## src/rtl/imem_loader_pkg.sv

```systemverilog
`default_nettype none
// ============================================================================
// Module      : imem_loader_pkg
// Description : Shared definitions for the instruction memory boot loader:
//               FSM state encoding, stream field sizes and the address
//               stride that is also used by the PC increment.
// Revision    : 1.0 - initial release
// ============================================================================
package imem_loader_pkg;

    localparam int STATE_W = 2;
    typedef logic [STATE_W-1:0] state_t;

    localparam state_t S_IDLE = 2'd0;
    localparam state_t S_LEN  = 2'd1;
    localparam state_t S_DATA = 2'd2;
    localparam state_t S_FIN  = 2'd3;

    // Bytes in the little-endian word-count header and in one instruction
    localparam int LEN_BYTES  = 2;
    localparam int WORD_BYTES = 4;

    // Byte distance between consecutive instructions (same as PC + 4)
    localparam logic [63:0] ADDR_STRIDE = 64'h4;

endpackage : imem_loader_pkg
`default_nettype wire

```

## src/rtl/imem_loader_byte_assembler.sv

```systemverilog
`default_nettype none
// ============================================================================
// Module      : imem_loader_byte_assembler
// Description : Collects NBYTES stream bytes into a little-endian word. The
//               first byte lands in bits 7:0. o_word is valid together with
//               o_word_valid, in the same cycle as the final byte.
// Revision    : 1.0 - initial release
// ============================================================================
module imem_loader_byte_assembler #(
    parameter int NBYTES = 4
) (
    input  logic                  clk,
    input  logic                  rst,
    input  logic                  i_clear,
    input  logic                  i_valid,
    input  logic [7:0]            i_data,
    output logic [8*NBYTES-1:0]   o_word,
    output logic                  o_word_valid
);

    localparam int CNT_W = (NBYTES > 1) ? $clog2(NBYTES) : 1;
    localparam logic [CNT_W-1:0] c_LAST = CNT_W'(NBYTES - 1);

    // Only the earlier bytes need storage; the final byte is used directly
    // from the input so the word is available without an extra cycle.
    logic [8*(NBYTES-1)-1:0] r_shift;
    logic [CNT_W-1:0]        r_cnt;
    logic [8*NBYTES-1:0]     w_next;

    assign w_next       = {i_data, r_shift};
    assign o_word       = w_next;
    assign o_word_valid = i_valid && (r_cnt == c_LAST);

    // Shift accepted bytes in from the top; restart counting after a full word
    always_ff @(posedge clk) begin
        if (rst || i_clear) begin
            r_shift <= '0;
            r_cnt   <= '0;
        end else if (i_valid) begin
            r_shift <= w_next[8*NBYTES-1:8];
            r_cnt   <= (r_cnt == c_LAST) ? '0 : r_cnt + 1'b1;
        end
    end

endmodule : imem_loader_byte_assembler
`default_nettype wire

```

## src/rtl/imem_loader.sv

```systemverilog
`default_nettype none
// ============================================================================
// Module      : imem_loader
// Description : Boot-time writer for the instruction memory. Receives a byte
//               stream (16-bit LE word count, then LE 32-bit words), issues
//               one-cycle write strobes and holds the core in reset until the
//               image is loaded.
// Revision    : 1.0 - initial release
// ============================================================================
module imem_loader
    import imem_loader_pkg::*;
#(
    parameter int                MEM_WORDS = 256,
    parameter int                ADDR_W    = 64,
    parameter logic [ADDR_W-1:0] BASE_ADDR = '0
) (
    input  logic              clk,
    input  logic              reset,
    input  logic              start,
    input  logic [7:0]        rx_data,
    input  logic              rx_valid,
    output logic              rx_ready,
    output logic              imem_we,
    output logic [ADDR_W-1:0] imem_addr,
    output logic [31:0]       imem_wdata,
    output logic              cpu_reset,
    output logic              busy,
    output logic              done,
    output logic              err,
    output logic [15:0]       words_loaded
);

    state_t              r_state;
    state_t              w_next_state;

    logic                w_accept;
    logic                w_start_ok;
    logic                w_len_valid;
    logic                w_word_valid;
    logic                w_in_range;
    logic                w_last_word;
    logic [15:0]         w_len_word;
    logic [31:0]         w_data_word;
    logic [ADDR_W-1:0]   w_wr_addr;

    logic [15:0]         r_len;
    logic [15:0]         r_idx;
    logic                r_we;
    logic [ADDR_W-1:0]   r_addr;
    logic [31:0]         r_wdata;
    logic                r_cpu_reset;
    logic                r_busy;
    logic                r_done;
    logic                r_err;
    logic [15:0]         r_words;

    assign w_accept    = rx_valid && rx_ready;
    assign w_start_ok  = start && (r_state == S_IDLE);
    assign w_in_range  = ({16'd0, r_idx} < 32'(MEM_WORDS));
    assign w_last_word = (r_idx == r_len - 16'd1);
    assign w_wr_addr   = BASE_ADDR + ADDR_W'(r_idx) * ADDR_W'(ADDR_STRIDE);

    imem_loader_byte_assembler #(
        .NBYTES (LEN_BYTES)
    ) u_len_asm (
        .clk          (clk),
        .rst          (reset),
        .i_clear      (w_start_ok),
        .i_valid      (w_accept && (r_state == S_LEN)),
        .i_data       (rx_data),
        .o_word       (w_len_word),
        .o_word_valid (w_len_valid)
    );

    imem_loader_byte_assembler #(
        .NBYTES (WORD_BYTES)
    ) u_word_asm (
        .clk          (clk),
        .rst          (reset),
        .i_clear      (w_start_ok),
        .i_valid      (w_accept && (r_state == S_DATA)),
        .i_data       (rx_data),
        .o_word       (w_data_word),
        .o_word_valid (w_word_valid)
    );

    // State register
    always_ff @(posedge clk) begin
        if (reset) begin
            r_state <= S_IDLE;
        end else begin
            r_state <= w_next_state;
        end
    end

    // Next-state decode
    always_comb begin
        w_next_state = r_state;
        case (r_state)
            S_IDLE: if (start)        w_next_state = S_LEN;
            S_LEN:  if (w_len_valid)  w_next_state = (w_len_word == 16'd0) ? S_FIN : S_DATA;
            S_DATA: if (w_word_valid && w_last_word) w_next_state = S_FIN;
            S_FIN:                    w_next_state = S_IDLE;
            default:                  w_next_state = S_IDLE;
        endcase
    end

    // Handshake output: bytes are taken while reading the header or payload
    always_comb begin
        rx_ready = (r_state == S_LEN) || (r_state == S_DATA);
    end

    // Datapath: length capture, write registration, status flags.
    // The final write is issued during the first FIN cycle, so FIN can
    // release the core on that same cycle edge.
    always_ff @(posedge clk) begin
        if (reset) begin
            r_len       <= '0;
            r_idx       <= '0;
            r_we        <= 1'b0;
            r_addr      <= BASE_ADDR;
            r_wdata     <= '0;
            r_cpu_reset <= 1'b1;
            r_busy      <= 1'b0;
            r_done      <= 1'b0;
            r_err       <= 1'b0;
            r_words     <= '0;
        end else begin
            r_we <= 1'b0;
            if (r_we) begin
                r_words <= r_words + 16'd1;
            end
            case (r_state)
                S_IDLE: begin
                    if (start) begin
                        r_done      <= 1'b0;
                        r_err       <= 1'b0;
                        r_words     <= '0;
                        r_busy      <= 1'b1;
                        r_cpu_reset <= 1'b1;
                        r_idx       <= '0;
                        r_len       <= '0;
                    end
                end
                S_LEN: begin
                    if (w_len_valid) begin
                        r_len <= w_len_word;
                    end
                end
                S_DATA: begin
                    if (w_word_valid) begin
                        r_idx <= r_idx + 16'd1;
                        if (w_in_range) begin
                            r_we    <= 1'b1;
                            r_addr  <= w_wr_addr;
                            r_wdata <= w_data_word;
                        end else begin
                            r_err <= 1'b1;
                        end
                    end
                end
                S_FIN: begin
                    r_busy      <= 1'b0;
                    r_done      <= 1'b1;
                    r_cpu_reset <= 1'b0;
                end
                default: ;
            endcase
        end
    end

    assign imem_we      = r_we;
    assign imem_addr    = r_addr;
    assign imem_wdata   = r_wdata;
    assign cpu_reset    = r_cpu_reset;
    assign busy         = r_busy;
    assign done         = r_done;
    assign err          = r_err;
    assign words_loaded = r_words;

endmodule : imem_loader
`default_nettype wire

```

## config.mk

```make
export PLATFORM = ihp-sg13g2
export DESIGN_NAME = imem_loader
export DESIGN_NICKNAME = d
export VERILOG_FILES = /design/src/rtl/imem_loader_pkg.sv /design/src/rtl/imem_loader_byte_assembler.sv /design/src/rtl/imem_loader.sv
export SDC_FILE = /design/constraint.sdc
export NUM_CORES = 1
export LEC_CHECK = 0
export BUFFER_PORTS_ARGS = -buffer_cell sg13g2_buf_2
export CORE_ASPECT_RATIO = 1.4
export CORE_MARGIN = 24
export CORE_UTILIZATION = 45
export DETAILED_ROUTE_END_ITERATION = 10
export HOLD_SLACK_MARGIN = 0.15
export PLACE_DENSITY = 0.73
export REMOVE_ABC_BUFFERS = 1
export SYNTH_ARGS = -nofsm -noshare
export SYNTH_HDL_FRONTEND = slang
export SYNTH_HIERARCHICAL = 1
export SYNTH_SLANG_ARGS = --single-unit
```

## constraint.sdc

```tcl
create_clock -name clk -period 2 [get_ports clk]
set_input_delay 0.6 -clock clk [delete_from_list [all_inputs] [get_ports clk]]
set_output_delay 0.6 -clock clk [all_outputs]
set_load 0.005 [all_outputs]
```

==> out/results.tsv, run 1 <==
stage	metric	value	unit
status	status	finished with violations	
status	failing checks	max-fanout violations	
hold_path	Worst Hold End	imem_addr[11]	
global_route	initial antenna violation count	0	
yosys	sequential area share after synthesis	52.5	%
setup_path	Crit Path Category	flip-flop to flip-flop	
clocking	Clock Sinks	138	
power	Logic pwr share	2.0	%
global_route	pin count of the biggest net entering global routing	17	
setup_path	CP max FO	8	
setup_path	r2r endpoint	imem_addr[13]	
global_route	GRT overflow	0	
floorplan	Die H	248	um
sta	Slew @ Worst Pin	0.356	ns
yosys	Synth cell types	40	
sta	RSZ-0062 raised after global routing	no	
sta	post-route minimum period	1.66	ns
setup_path	cell chain of the critical path	nor2b_2 > and2_1 > and3_1 > nand2_2 > nor2_1 > buf_4 > buf_1 > nor2_1 > and2_1	
cells_and_area	Layout area overhead	22.1	%
drt	average wire per standard cell	22.7	um
power	Pleak	851	nW
setup_path	Worst setup EP type	flip-flop	
drt	drt drc	0	
hold_path	Hold Crit Depth	1	
setup_path	Req. time, crit path	2.25	ns
drt	post-detailed-routing wire length	23500	um
setup_path	worst-case reg-to-reg path depth	9	
setup_path	r2r setup slk	0.34	ns
global_route	first-pass GRT wire length	36500	um
power	switching share of power	15.3	%
sta	final setup fails	0	
setup_path	worst flop-to-flop path startpoint	r_state[1]	
placed_design	placed cells	975	
clocking	CTS Hold Bufs	0	
yosys	Ys Warns	5	
clocking	total CTS buffers	49	
cells_and_area	antenna fix cells	0	
hold_path	worst min-delay path category	flip-flop to flip-flop	
sta	Final Hold Fails	0	
yosys	Syn Inst Count	774	
yosys	synthesized area	12900	um^2
sta	Pins Over Slew Limit	0	
floorplan	Die X	191	um
floorplan	I/O pin cnt	130	
placed_design	Port Buffer Count	81	
power	peak supply drop	7830	uV
yosys	syn_area_per_cell	16.7	um^2
yosys	Synth Register Bits	138	
floorplan	Initial Utilization	46.0	%
floorplan	core area	28000	um^2
drt	ANT nets after route	0	
drt	DRT Pass-1 Iters	4	
global_route	vias in the first global route	5537	
sta	max-fanout violation count	1	
hold_path	hold path startpoint	imem_addr[11]	
power	Psw	1.12	mW
placed_design	dpl hpwl	18100	um
clocking	Clock Path Buffers	3	
clocking	post-cts resize count	0	
sta	Slew HR	85.8	%
yosys	Post-synth top flop	dfrbpq_1	
sta	final critical-path share of the clock period	82.9	%
setup_path	crit-path max cell delay	0.23	ns
clocking	CTS tree	done	
clocking	CTS clk-pin slew, worst paths	0.02	ns
setup_path	CP Data Arrival Time	1.90	ns
drt	DR vias	5299	
clocking	latest clock arrival within the worst-skew pair	0.36	ns
run	max_cap viols	0	
placed_design	gpl congestion	0.546	
cells_and_area	share of layout cells above drive strength 1	16.8	%
clocking	H-tree levels	5	
clocking	clock root buffer	buf_8	
sta	Worst Skew	0.00804	ns
setup_path	startpoint types	flip-flop	
floorplan	die area	47400	um^2
sta	fmax	603	MHz
global_route	GRT Total Usage	6.68	%
power	clock share of power	46.4	%
cells_and_area	Nets	1038	
drt	DRT iter0 DRCs	193	
cells_and_area	Layout Cells excl Fill	1034	
floorplan	tap cells	0	
power	sequential power share	51.5	%
setup_path	Crit-path slowest cell	dfrbpq_1	
placed_design	placed standard-cell area	14200	um^2
floorplan	row cnt	52	
clocking	Post-CTS Setup Inserts	0	
drt	vias per std cell	5.12	
power	PD cells	463	nW/um^2
power	Pint	6.16	mW
cells_and_area	Final Cell Area	15700	um^2
## state kept, by name, summed over array words and instances (netlist names), 2 cells and up
signal and count:
u_len_asm/r_shift 8, r_len 16, imem_addr 16, r_state 2, u_word_asm/r_cnt 2, r_idx 16, words_loaded 16, imem_wdata 32
u_word_asm/r_shift 24
## worst max-delay path by stage
stage | from | to | cells past startpoint
2_1_floorplan | rx_valid | imem_addr[10] | 6
3_3_place_gp | rx_valid | imem_addr[14] | 9
3_5_place_dp | rx_valid | imem_wdata[5] | 10
4_1_cts | r_state[1] | imem_addr[16] | 9
5_1_grt | r_state[1] | imem_addr[13] | 9
6_report | r_state[1] | imem_addr[13] | 9
## final cells by class
cell class / instances / area [um^2]
fillers: 1547 / 12300
flip-flops and latches: 138 / 6760
multi-input cells: 505 / 4840
clock buffers: 49 / 1500
tie cells: 186 / 1350
repair buffers: 136 / 1180
clock inverters: 10 / 54.4
inverters: 10 / 54.4
## critical path: cells and delay by family, from the launching register on
family                 cells  cell delay, ns
and+or+nand+nor            7            1.01
DFF                        1            0.23
buffers and inverters      2            0.31
## power by group through the flow
| stage | Clock, mW | Combinational, mW | Sequential, mW |
|---|---|---|---|
| 2_1_floorplan | 0 | 0.0769 | 3.78 |
| 3_3_place_gp | 0 | 0.139 | 3.78 |
| 3_5_place_dp | 0 | 0.140 | 3.78 |
| 4_1_cts | 3.43 | 0.140 | 3.75 |
| 5_1_grt | 3.56 | 0.171 | 3.75 |
| 6_report | 3.38 | 0.149 | 3.75 |
## placed cells by master, fill, tap and decap left out, drive strengths merged, types with 7 or more instances in the layout
cell / count
nor3: 18
nor2: 67
nand2: 133
xnor2: 16
xor2: 22
o21ai: 12
inv: 20
a21oi: 85
tiehi: 138
tielo: 48
nor2b: 9
nor4: 10
a22oi: 17
dfrbpq: 138
nand3: 11
nand2b: 42
buf: 185
nand4: 7
and2: 20
## layer usage
metal	global-route usage [%]	vias to the layer above	wire [um]
Metal3	10.3	97	10200
Metal4	0.328	0	759
Metal1	-	2920	-
Metal5	0	-	0
Metal2	16.7	2282	12600
## synth_stat cells (4+ instances only)
master	number	area share (%)
dfrbpq_1	138	52
nand2_1	132	7.4
buf_1	89	5.0
nor2_1	63	3.5
a21oi_1	58	4.1
nand2b_1	42	3.0
a21oi_2	27	3.0
xor2_1	22	2.5
and2_1	20	1.4
a22oi_1	17	1.4
xnor2_1	16	1.8
nor3_1	15	1.1
o21ai_1	12	0.84
buf_2	11	0.77
nand3_1	11	0.77
buf_8	10	1.8
inv_1	10	0.42
nor4_1	9	0.76
nor2b_1	8	0.56
nand4_1	7	0.59
and3_1	6	0.59
a21o_1	5	0.49
a221oi_1	5	0.56
and4_1	5	0.56
nand3b_1	5	0.49
or2_1	5	0.35
buf_16	4	1.4
nor2_2	4	0.34
## logic make-up after synthesis
kind of cell,synth area share (%)
compound gates,10.5
xor+xnor,4.28
buf+inv,9.79
flops,52.5
mux,0.296
other cells,0.225
simple gates,22.5
## metrics by stage
stage                     setup slack, ns  utilization (%)  power, mW  hold WS, ns  TNS, ns
after floorplan                    -0.751                -       3.86        0.263   -29.03
after global placement              0.136             50.6       3.92        0.264        0
after detailed placement            0.114             50.6       3.92        0.264        0
after CTS                           0.320             56.2       7.32        0.271        0
after global routing                0.169             56.2       7.48        0.281        0
final                               0.343             56.2       7.28        0.268        0
No activity file was read; power rests on OpenSTA's default activity.
==> inputs of run 2 (changes only) <==
==> constraint.sdc (replaced) <==
create_clock -name clk -period 1.4 [get_ports clk]
set_input_delay 0.42 -clock clk [delete_from_list [all_inputs] [get_ports clk]]
set_output_delay 0.42 -clock clk [all_outputs]
set_load 0.005 [all_outputs]
==> out/results.tsv, run 2 (synthesis results as in run 1) <==
stage	metric	value	unit	change
global_route	vias in the first global route	5665		+2.3%
drt	DRT iter0 DRCs	255		+32%
clocking	H-tree levels	5		unchanged
drt	post-detailed-routing wire length	24400	um	+3.7%
setup_path	CP Data Arrival Time	1.64	ns	-0.26 ns
placed_design	placed cells	1014		+4.0%
setup_path	CP max FO	6		-2
floorplan	row cnt	52		unchanged
hold_path	Hold Crit Depth	1		unchanged
drt	average wire per standard cell	22.6	um	-0.39%
setup_path	worst flop-to-flop path startpoint	r_state[1]		
setup_path	r2r endpoint	r_idx[9]		
sta	Fin Hold WS	0.268	ns	+0.0000590 ns
setup_path	r2r setup slk	0.01	ns	-0.33 ns
sta	Slew HR	88.8	%	+3.0 points
sta	post-route minimum period	1.39	ns	-0.271 ns
floorplan	core area	28000	um^2	unchanged
floorplan	die area	47400	um^2	unchanged
clocking	clock root buffer	buf_8		
cells_and_area	most common cell after layout, fill and taps aside	tiehi		
placed_design	dpl hpwl	19000	um	+4.7%
clocking	Clock Sinks	138		unchanged
setup_path	CP delay by family, top	simple AND/OR/NAND/NOR gates		
status	failing checks	max-fanout violations		
drt	ANT nets after route	0		unchanged
clocking	Clock Path Buffers	3		unchanged
setup_path	Worst setup EP type	flip-flop		
floorplan	Die X	191	um	unchanged
setup_path	startpoint types	flip-flop		
run	max_cap viols	0		unchanged
floorplan	I/O pin cnt	130		unchanged
drt	DR vias	5530		+4.4%
sta	Final Hold Fails	0		unchanged
cells_and_area	max reg flops	32		unchanged
setup_path	crit-path max cell delay	0.18	ns	-0.05 ns
drt	vias per std cell	5.14		+0.29%
cells_and_area	share of layout cells above drive strength 1	20.6	%	+3.8 points
placed_design	gpl congestion	0.542		-0.71%
global_route	GRT overflow	0		unchanged
cells_and_area	final core utilization	58.4	%	+2.3 points
sta	setup_tns	0	ns	unchanged
sta	Worst Skew	0.00731	ns	-0.000735 ns
sta	fmax	721	MHz	+20%
global_route	pin count of the biggest net entering global routing	17		unchanged
cells_and_area	antenna fix cells	0		unchanged
hold_path	hold path startpoint	imem_addr[10]		
setup_path	cell chain of the critical path	nor2b_2 > and2_1 > and3_2 > nand2_2 > a21oi_2 > buf_2 > nand3_1 > nor3_2 > xnor2_1 > nor2_1		
global_route	initial antenna violation count	0		unchanged
power	PD cells	638	nW/um^2	+38%
sta	final setup fails	0		unchanged
power	peak supply drop	11100	uV	+41%
sta	RSZ-0062 raised after global routing	yes		
drt	DRT Pass-1 Iters	5		+1
cells_and_area	Layout area overhead	27.0	%	
clocking	latest clock arrival within the worst-skew pair	0.37	ns	about the same
power	Pleak	824	nW	-3.2%
hold_path	worst min-delay path category	flip-flop to flip-flop		
status	status	finished with violations		
global_route	GRT Total Usage	6.87	%	+0.19 points
clocking	total CTS buffers	49		unchanged
sta	Pins Over Slew Limit	0		unchanged
cells_and_area	Layout Cells excl Fill	1076		+4.1%
power	Pwr Total	10.4	mW	+43%
clocking	CTS tree	done		
sta	final critical-path share of the clock period	99.0	%	+16 points
clocking	CTS Hold Bufs	0		unchanged
setup_path	WP buf/inv	1		-1
floorplan	Die H	248	um	unchanged
sta	max-fanout violation count	1		unchanged
setup_path	Req. time, crit path	1.65	ns	-0.60 ns
floorplan	tap cells	0		unchanged
cells_and_area	Nets	1080		+4.0%
setup_path	worst-case reg-to-reg path depth	10		+1
setup_path	Crit-path slowest cell	dfrbpq_1		
sta	Slew @ Worst Pin	0.280	ns	-0.0756 ns
global_route	first-pass GRT wire length	37400	um	+2.6%
clocking	CTS clk-pin slew, worst paths	0.03	ns	about the same
floorplan	Initial Utilization	46.0	%	unchanged
setup_path	Crit Path Category	flip-flop to flip-flop		
hold_path	Worst Hold End	imem_addr[10]		
placed_design	Port Buffer Count	81		unchanged
cells_and_area	most frequent cells in the layout	tiehi, dfrbpq_1, nand2_1		
drt	drt drc	0		unchanged
## run 2: changes by cell type in the layout (fill, tap and decap cells not counted), sizes merged
cell,change
buf,+42
## run 2: cell type report
| class | count | area, um^2 |
|---|---|---|
| fill | 1516 | 11600 |
| multi-input combinational | 505 | 4880 |
| clock inverter | 10 | 54.4 |
| timing repair buffer | 178 | 1770 |
| clock buffer | 49 | 1500 |
| sequential | 138 | 6760 |
| inverter | 10 | 54.4 |
| tie | 186 | 1350 |
## run 2: worst max path at each step
stage | start | endpoint | slack [ns] | cells after the start
floorplan | rx_valid | imem_addr[10] | -1.17 | 6
global placement | rx_valid | r_idx[8] | -0.18 | 9
detailed placement | rx_valid | r_idx[9] | -0.23 | 10
CTS | r_state[1] | rx_ready | 0.006 | 4
global route | r_state[1] | r_idx[9] | -0.12 | 10
finish | r_state[1] | r_idx[9] | 0.01 | 10
## run 2: power by group
part / switching (mW) / total (mW) / internal (mW)
Combinational: 0.173 / 0.246 / 0.0728
Clock: 1.43 / 4.84 / 3.40
Sequential: 0.00611 / 5.36 / 5.35
Total: 1.61 / 10.4 / 8.83
## run 2: timing repair
action / CTS / global route
endpoints found under the hold margin: 0 / 0
setup buffers: 0 / 4
endpoints found under the setup margin: 5 / 31
gates resized for setup: 6 / 14
pin swaps: 5 / 10
## run 2: per-layer routing
metal	track usage [%]	part of all wire (%)	routed length, um	up-vias
Metal1	-	-	-	3011
Metal4	0.122	2.3	570	0
Metal5	0	0	0	-
Metal2	17.8	55	13400	2434
Metal3	10.3	43	10400	85
## run 2: through the flow
step	area, um^2	setup slack, ns
2_1_floorplan	13000	-1.17
3_3_place_gp	14700	-0.184
3_5_place_dp	14700	-0.227
4_1_cts	16300	0.00609
5_1_grt	16400	-0.118
6_report	16400	0.0139
==> inputs of run 3 (changes only) <==
--- a/config.mk
+++ b/config.mk
@@ -12,7 +12,6 @@
 export DETAILED_ROUTE_END_ITERATION = 10
 export HOLD_SLACK_MARGIN = 0.15
 export PLACE_DENSITY = 0.73
-export REMOVE_ABC_BUFFERS = 1
 export SYNTH_ARGS = -nofsm -noshare
 export SYNTH_HDL_FRONTEND = slang
 export SYNTH_HIERARCHICAL = 1
==> out/results.tsv, run 3 (synthesis results as in run 1) <==
stage	metric	value	unit	change
power	Pwr Total	10.4	mW	-0.19%
cells_and_area	share of layout cells above drive strength 1	26.9	%	+6.3 points
placed_design	Place WS	-0.208	ns	+0.0190 ns
setup_path	Worst setup EP type	flip-flop		
setup_path	startpoint types	flip-flop		
setup_path	Crit-path slowest cell	dfrbpq_2		
hold_path	Worst Hold End	imem_addr[15]		
setup_path	Crit Path Category	flip-flop to flip-flop		
drt	routed wl Metal3	10700	um	+3.4%
setup_path	cell chain of the critical path	nor2b_2 > and2_1 > and3_2 > nand2_2 > buf_1 > a221oi_1 > and4_1 > and4_1 > a21o_1		
drt	routed wire length on Metal4	1030	um	+80%
cells_and_area	# fillers	1462		-3.6%
sta	Fin Hold WS	0.268	ns	-0.000356 ns
sta	final setup fails	0		unchanged
setup_path	CP max FO	3		-3
placed_design	dpl hpwl	19900	um	+5.0%
cells_and_area	max reg flops	32		unchanged
run	max_cap viols	0		unchanged
status	failing checks	max-fanout violations		
setup_path	worst-case reg-to-reg path depth	9		-1
cells_and_area	Nets	1099		+1.8%
power	PD cells	618	nW/um^2	-3.1%
clocking	CTS Hold Bufs	0		unchanged
floorplan	die area	47400	um^2	unchanged
floorplan	Die H	248	um	unchanged
clocking	CTS clk-pin slew, worst paths	0.03	ns	about the same
drt	vias per std cell	5.11		-0.67%
cells_and_area	Final Cell Area	16900	um^2	+2.9%
clocking	latest clock arrival within the worst-skew pair	0.37	ns	about the same
clocking	clock root buffer	buf_8		
sta	max-fanout violation count	1		unchanged
placed_design	placed cells	1029		+1.5%
cells_and_area	antenna fix cells	0		unchanged
setup_path	CP Data Arrival Time	1.63	ns	about the same
setup_path	r2r setup slk	0.02	ns	about the same
clocking	Clock Sinks	138		unchanged
sta	Worst Skew	0.0146	ns	+0.00731 ns
drt	DRT Pass-1 Iters	4		-1
clocking	Clock Path Buffers	3		unchanged
sta	final critical-path share of the clock period	98.6	%	-0.37 points
drt	average wire per standard cell	23.4	um	+3.2%
clocking	total CTS buffers	49		unchanged
power	peak supply drop	5460	uV	-51%
drt	DRT iter0 DRCs	331		+30%
drt	post-detailed-routing wire length	25600	um	+5.1%
hold_path	worst min-delay path category	flip-flop to flip-flop		
placed_design	Port Buffer Count	81		unchanged
drt	drt drc	0		unchanged
hold_path	hold path startpoint	imem_addr[15]		
setup_path	Req. time, crit path	1.65	ns	about the same
placed_design	gpl congestion	0.546		+0.76%
drt	routed length on Metal2	13800	um	+2.8%
global_route	GRT overflow	0		unchanged
hold_path	Hold Crit Depth	1		unchanged
cells_and_area	most frequent cells in the layout	tiehi, dfrbpq_1, buf_2		
cells_and_area	Layout Cells excl Fill	1095		+1.8%
setup_path	cell mode on critical path	and4_1		
cells_and_area	Layout area overhead	30.8	%	
floorplan	I/O pin cnt	130		unchanged
global_route	pin count of the biggest net entering global routing	17		unchanged
clocking	CTS tree	done		
placed_design	placed standard-cell area	15000	um^2	+1.7%
sta	Pins Over Slew Limit	0		unchanged
cells_and_area	most common cell after layout, fill and taps aside	tiehi		
status	status	finished with violations		
sta	fmax	724	MHz	+0.38%
power	Pleak	804	nW	-2.3%
sta	RSZ-0062 raised after global routing	yes		
sta	Slew @ Worst Pin	0.238	ns	-0.0419 ns
floorplan	core area	28000	um^2	unchanged
global_route	GRT Total Usage	7.26	%	+0.39 points
floorplan	Die X	191	um	unchanged
floorplan	row cnt	52		unchanged
clocking	H-tree levels	5		unchanged
global_route	initial antenna violation count	0		unchanged
sta	post-route minimum period	1.38	ns	-0.00519 ns
drt	ANT nets after route	0		unchanged
sta	Slew HR	90.5	%	+1.7 points
setup_path	critical path launch point	r_state[1]		
drt	DR vias	5590		+1.1%
global_route	first-pass GRT wire length	39200	um	+4.7%
setup_path	r2r endpoint	r_state[0]		
global_route	vias in the first global route	5814		+2.6%
setup_path	worst flop-to-flop path startpoint	r_state[1]		
sta	worst setup margin	0.0191	ns	+0.00519 ns
setup_path	crit-path max cell delay	0.19	ns	about the same
sta	Final Hold Fails	0		unchanged
floorplan	Initial Utilization	46.0	%	unchanged
floorplan	tap cells	0		unchanged
-- run 3: cell count changes in the layout (fill, tap and decap cells not counted), moves of 2 or more --
cell,change
buf_1,+17
buf_8,+7
a21oi_2,+13
buf_2,-5
nor3_1,+2
nand2_2,+57
nor3_2,-2
nand2_1,-57
a21oi_1,-13
-- run 3: what timing repair did --
action	4_1_cts	5_1_grt
gates cloned	0	0
setup endpoints to repair	11	51
pin swaps	0	19
gates resized for setup	4	52
setup buffers	0	7
-- run 3: worst max-delay path by stage --
stage / end / slack [ns] / cells after the start
2_1_floorplan: r_idx[8] / -0.20 / 11
3_3_place_gp: imem_addr[15] / -0.15 / 8
3_5_place_dp: imem_addr[17] / -0.21 / 8
4_1_cts: rx_ready / -0.02 / 5
5_1_grt: r_idx[8] / -0.09 / 9
6_report: r_state[0] / 0.02 / 9
-- run 3: stage by stage --
step	TNS, ns	util [%]
detailed placement	-8.02	53.4
CTS	-0.0165	59.0
global placement	-6.39	53.4
global route	-1.07	60.2
floorplan	-2.56	-
finish	0	60.2
-- run 3: area by class of cell --
cell class	instances	area, um^2	area share, %
clock buffer	49	1500	8.92
clock inverter	10	54.4	0.323
inverter	10	54.4	0.323
multi-input combinational	505	5150	30.5
sequential	138	6760	40.1
tie	186	1350	8.01
timing repair buffer	197	1980	11.8
-- run 3: power by group --
group | switching [mW] | internal (mW)
Combinational | 0.176 | 0.0784
Clock | 1.40 | 3.40
Sequential | 0.00730 | 5.35
Total | 1.59 | 8.84
-- run 3: worst max-delay path, delay by kind of cell (launching register included) --
family | cells | cell delay, ns
DFF | 1 | 0.19
AOI/OAI and AO/OA | 2 | 0.20
buffers and inverters | 1 | 0.08
and+or+nand+nor | 6 | 0.80
-- run 3: metal layers --
metal   track usage [%]  share of wire, %  vias up
Metal1                -                 -     3057
Metal2             18.4                54     2405
Metal3             11.2                42      122
Metal4            0.225               4.0        6
Metal5                0              0.20        -
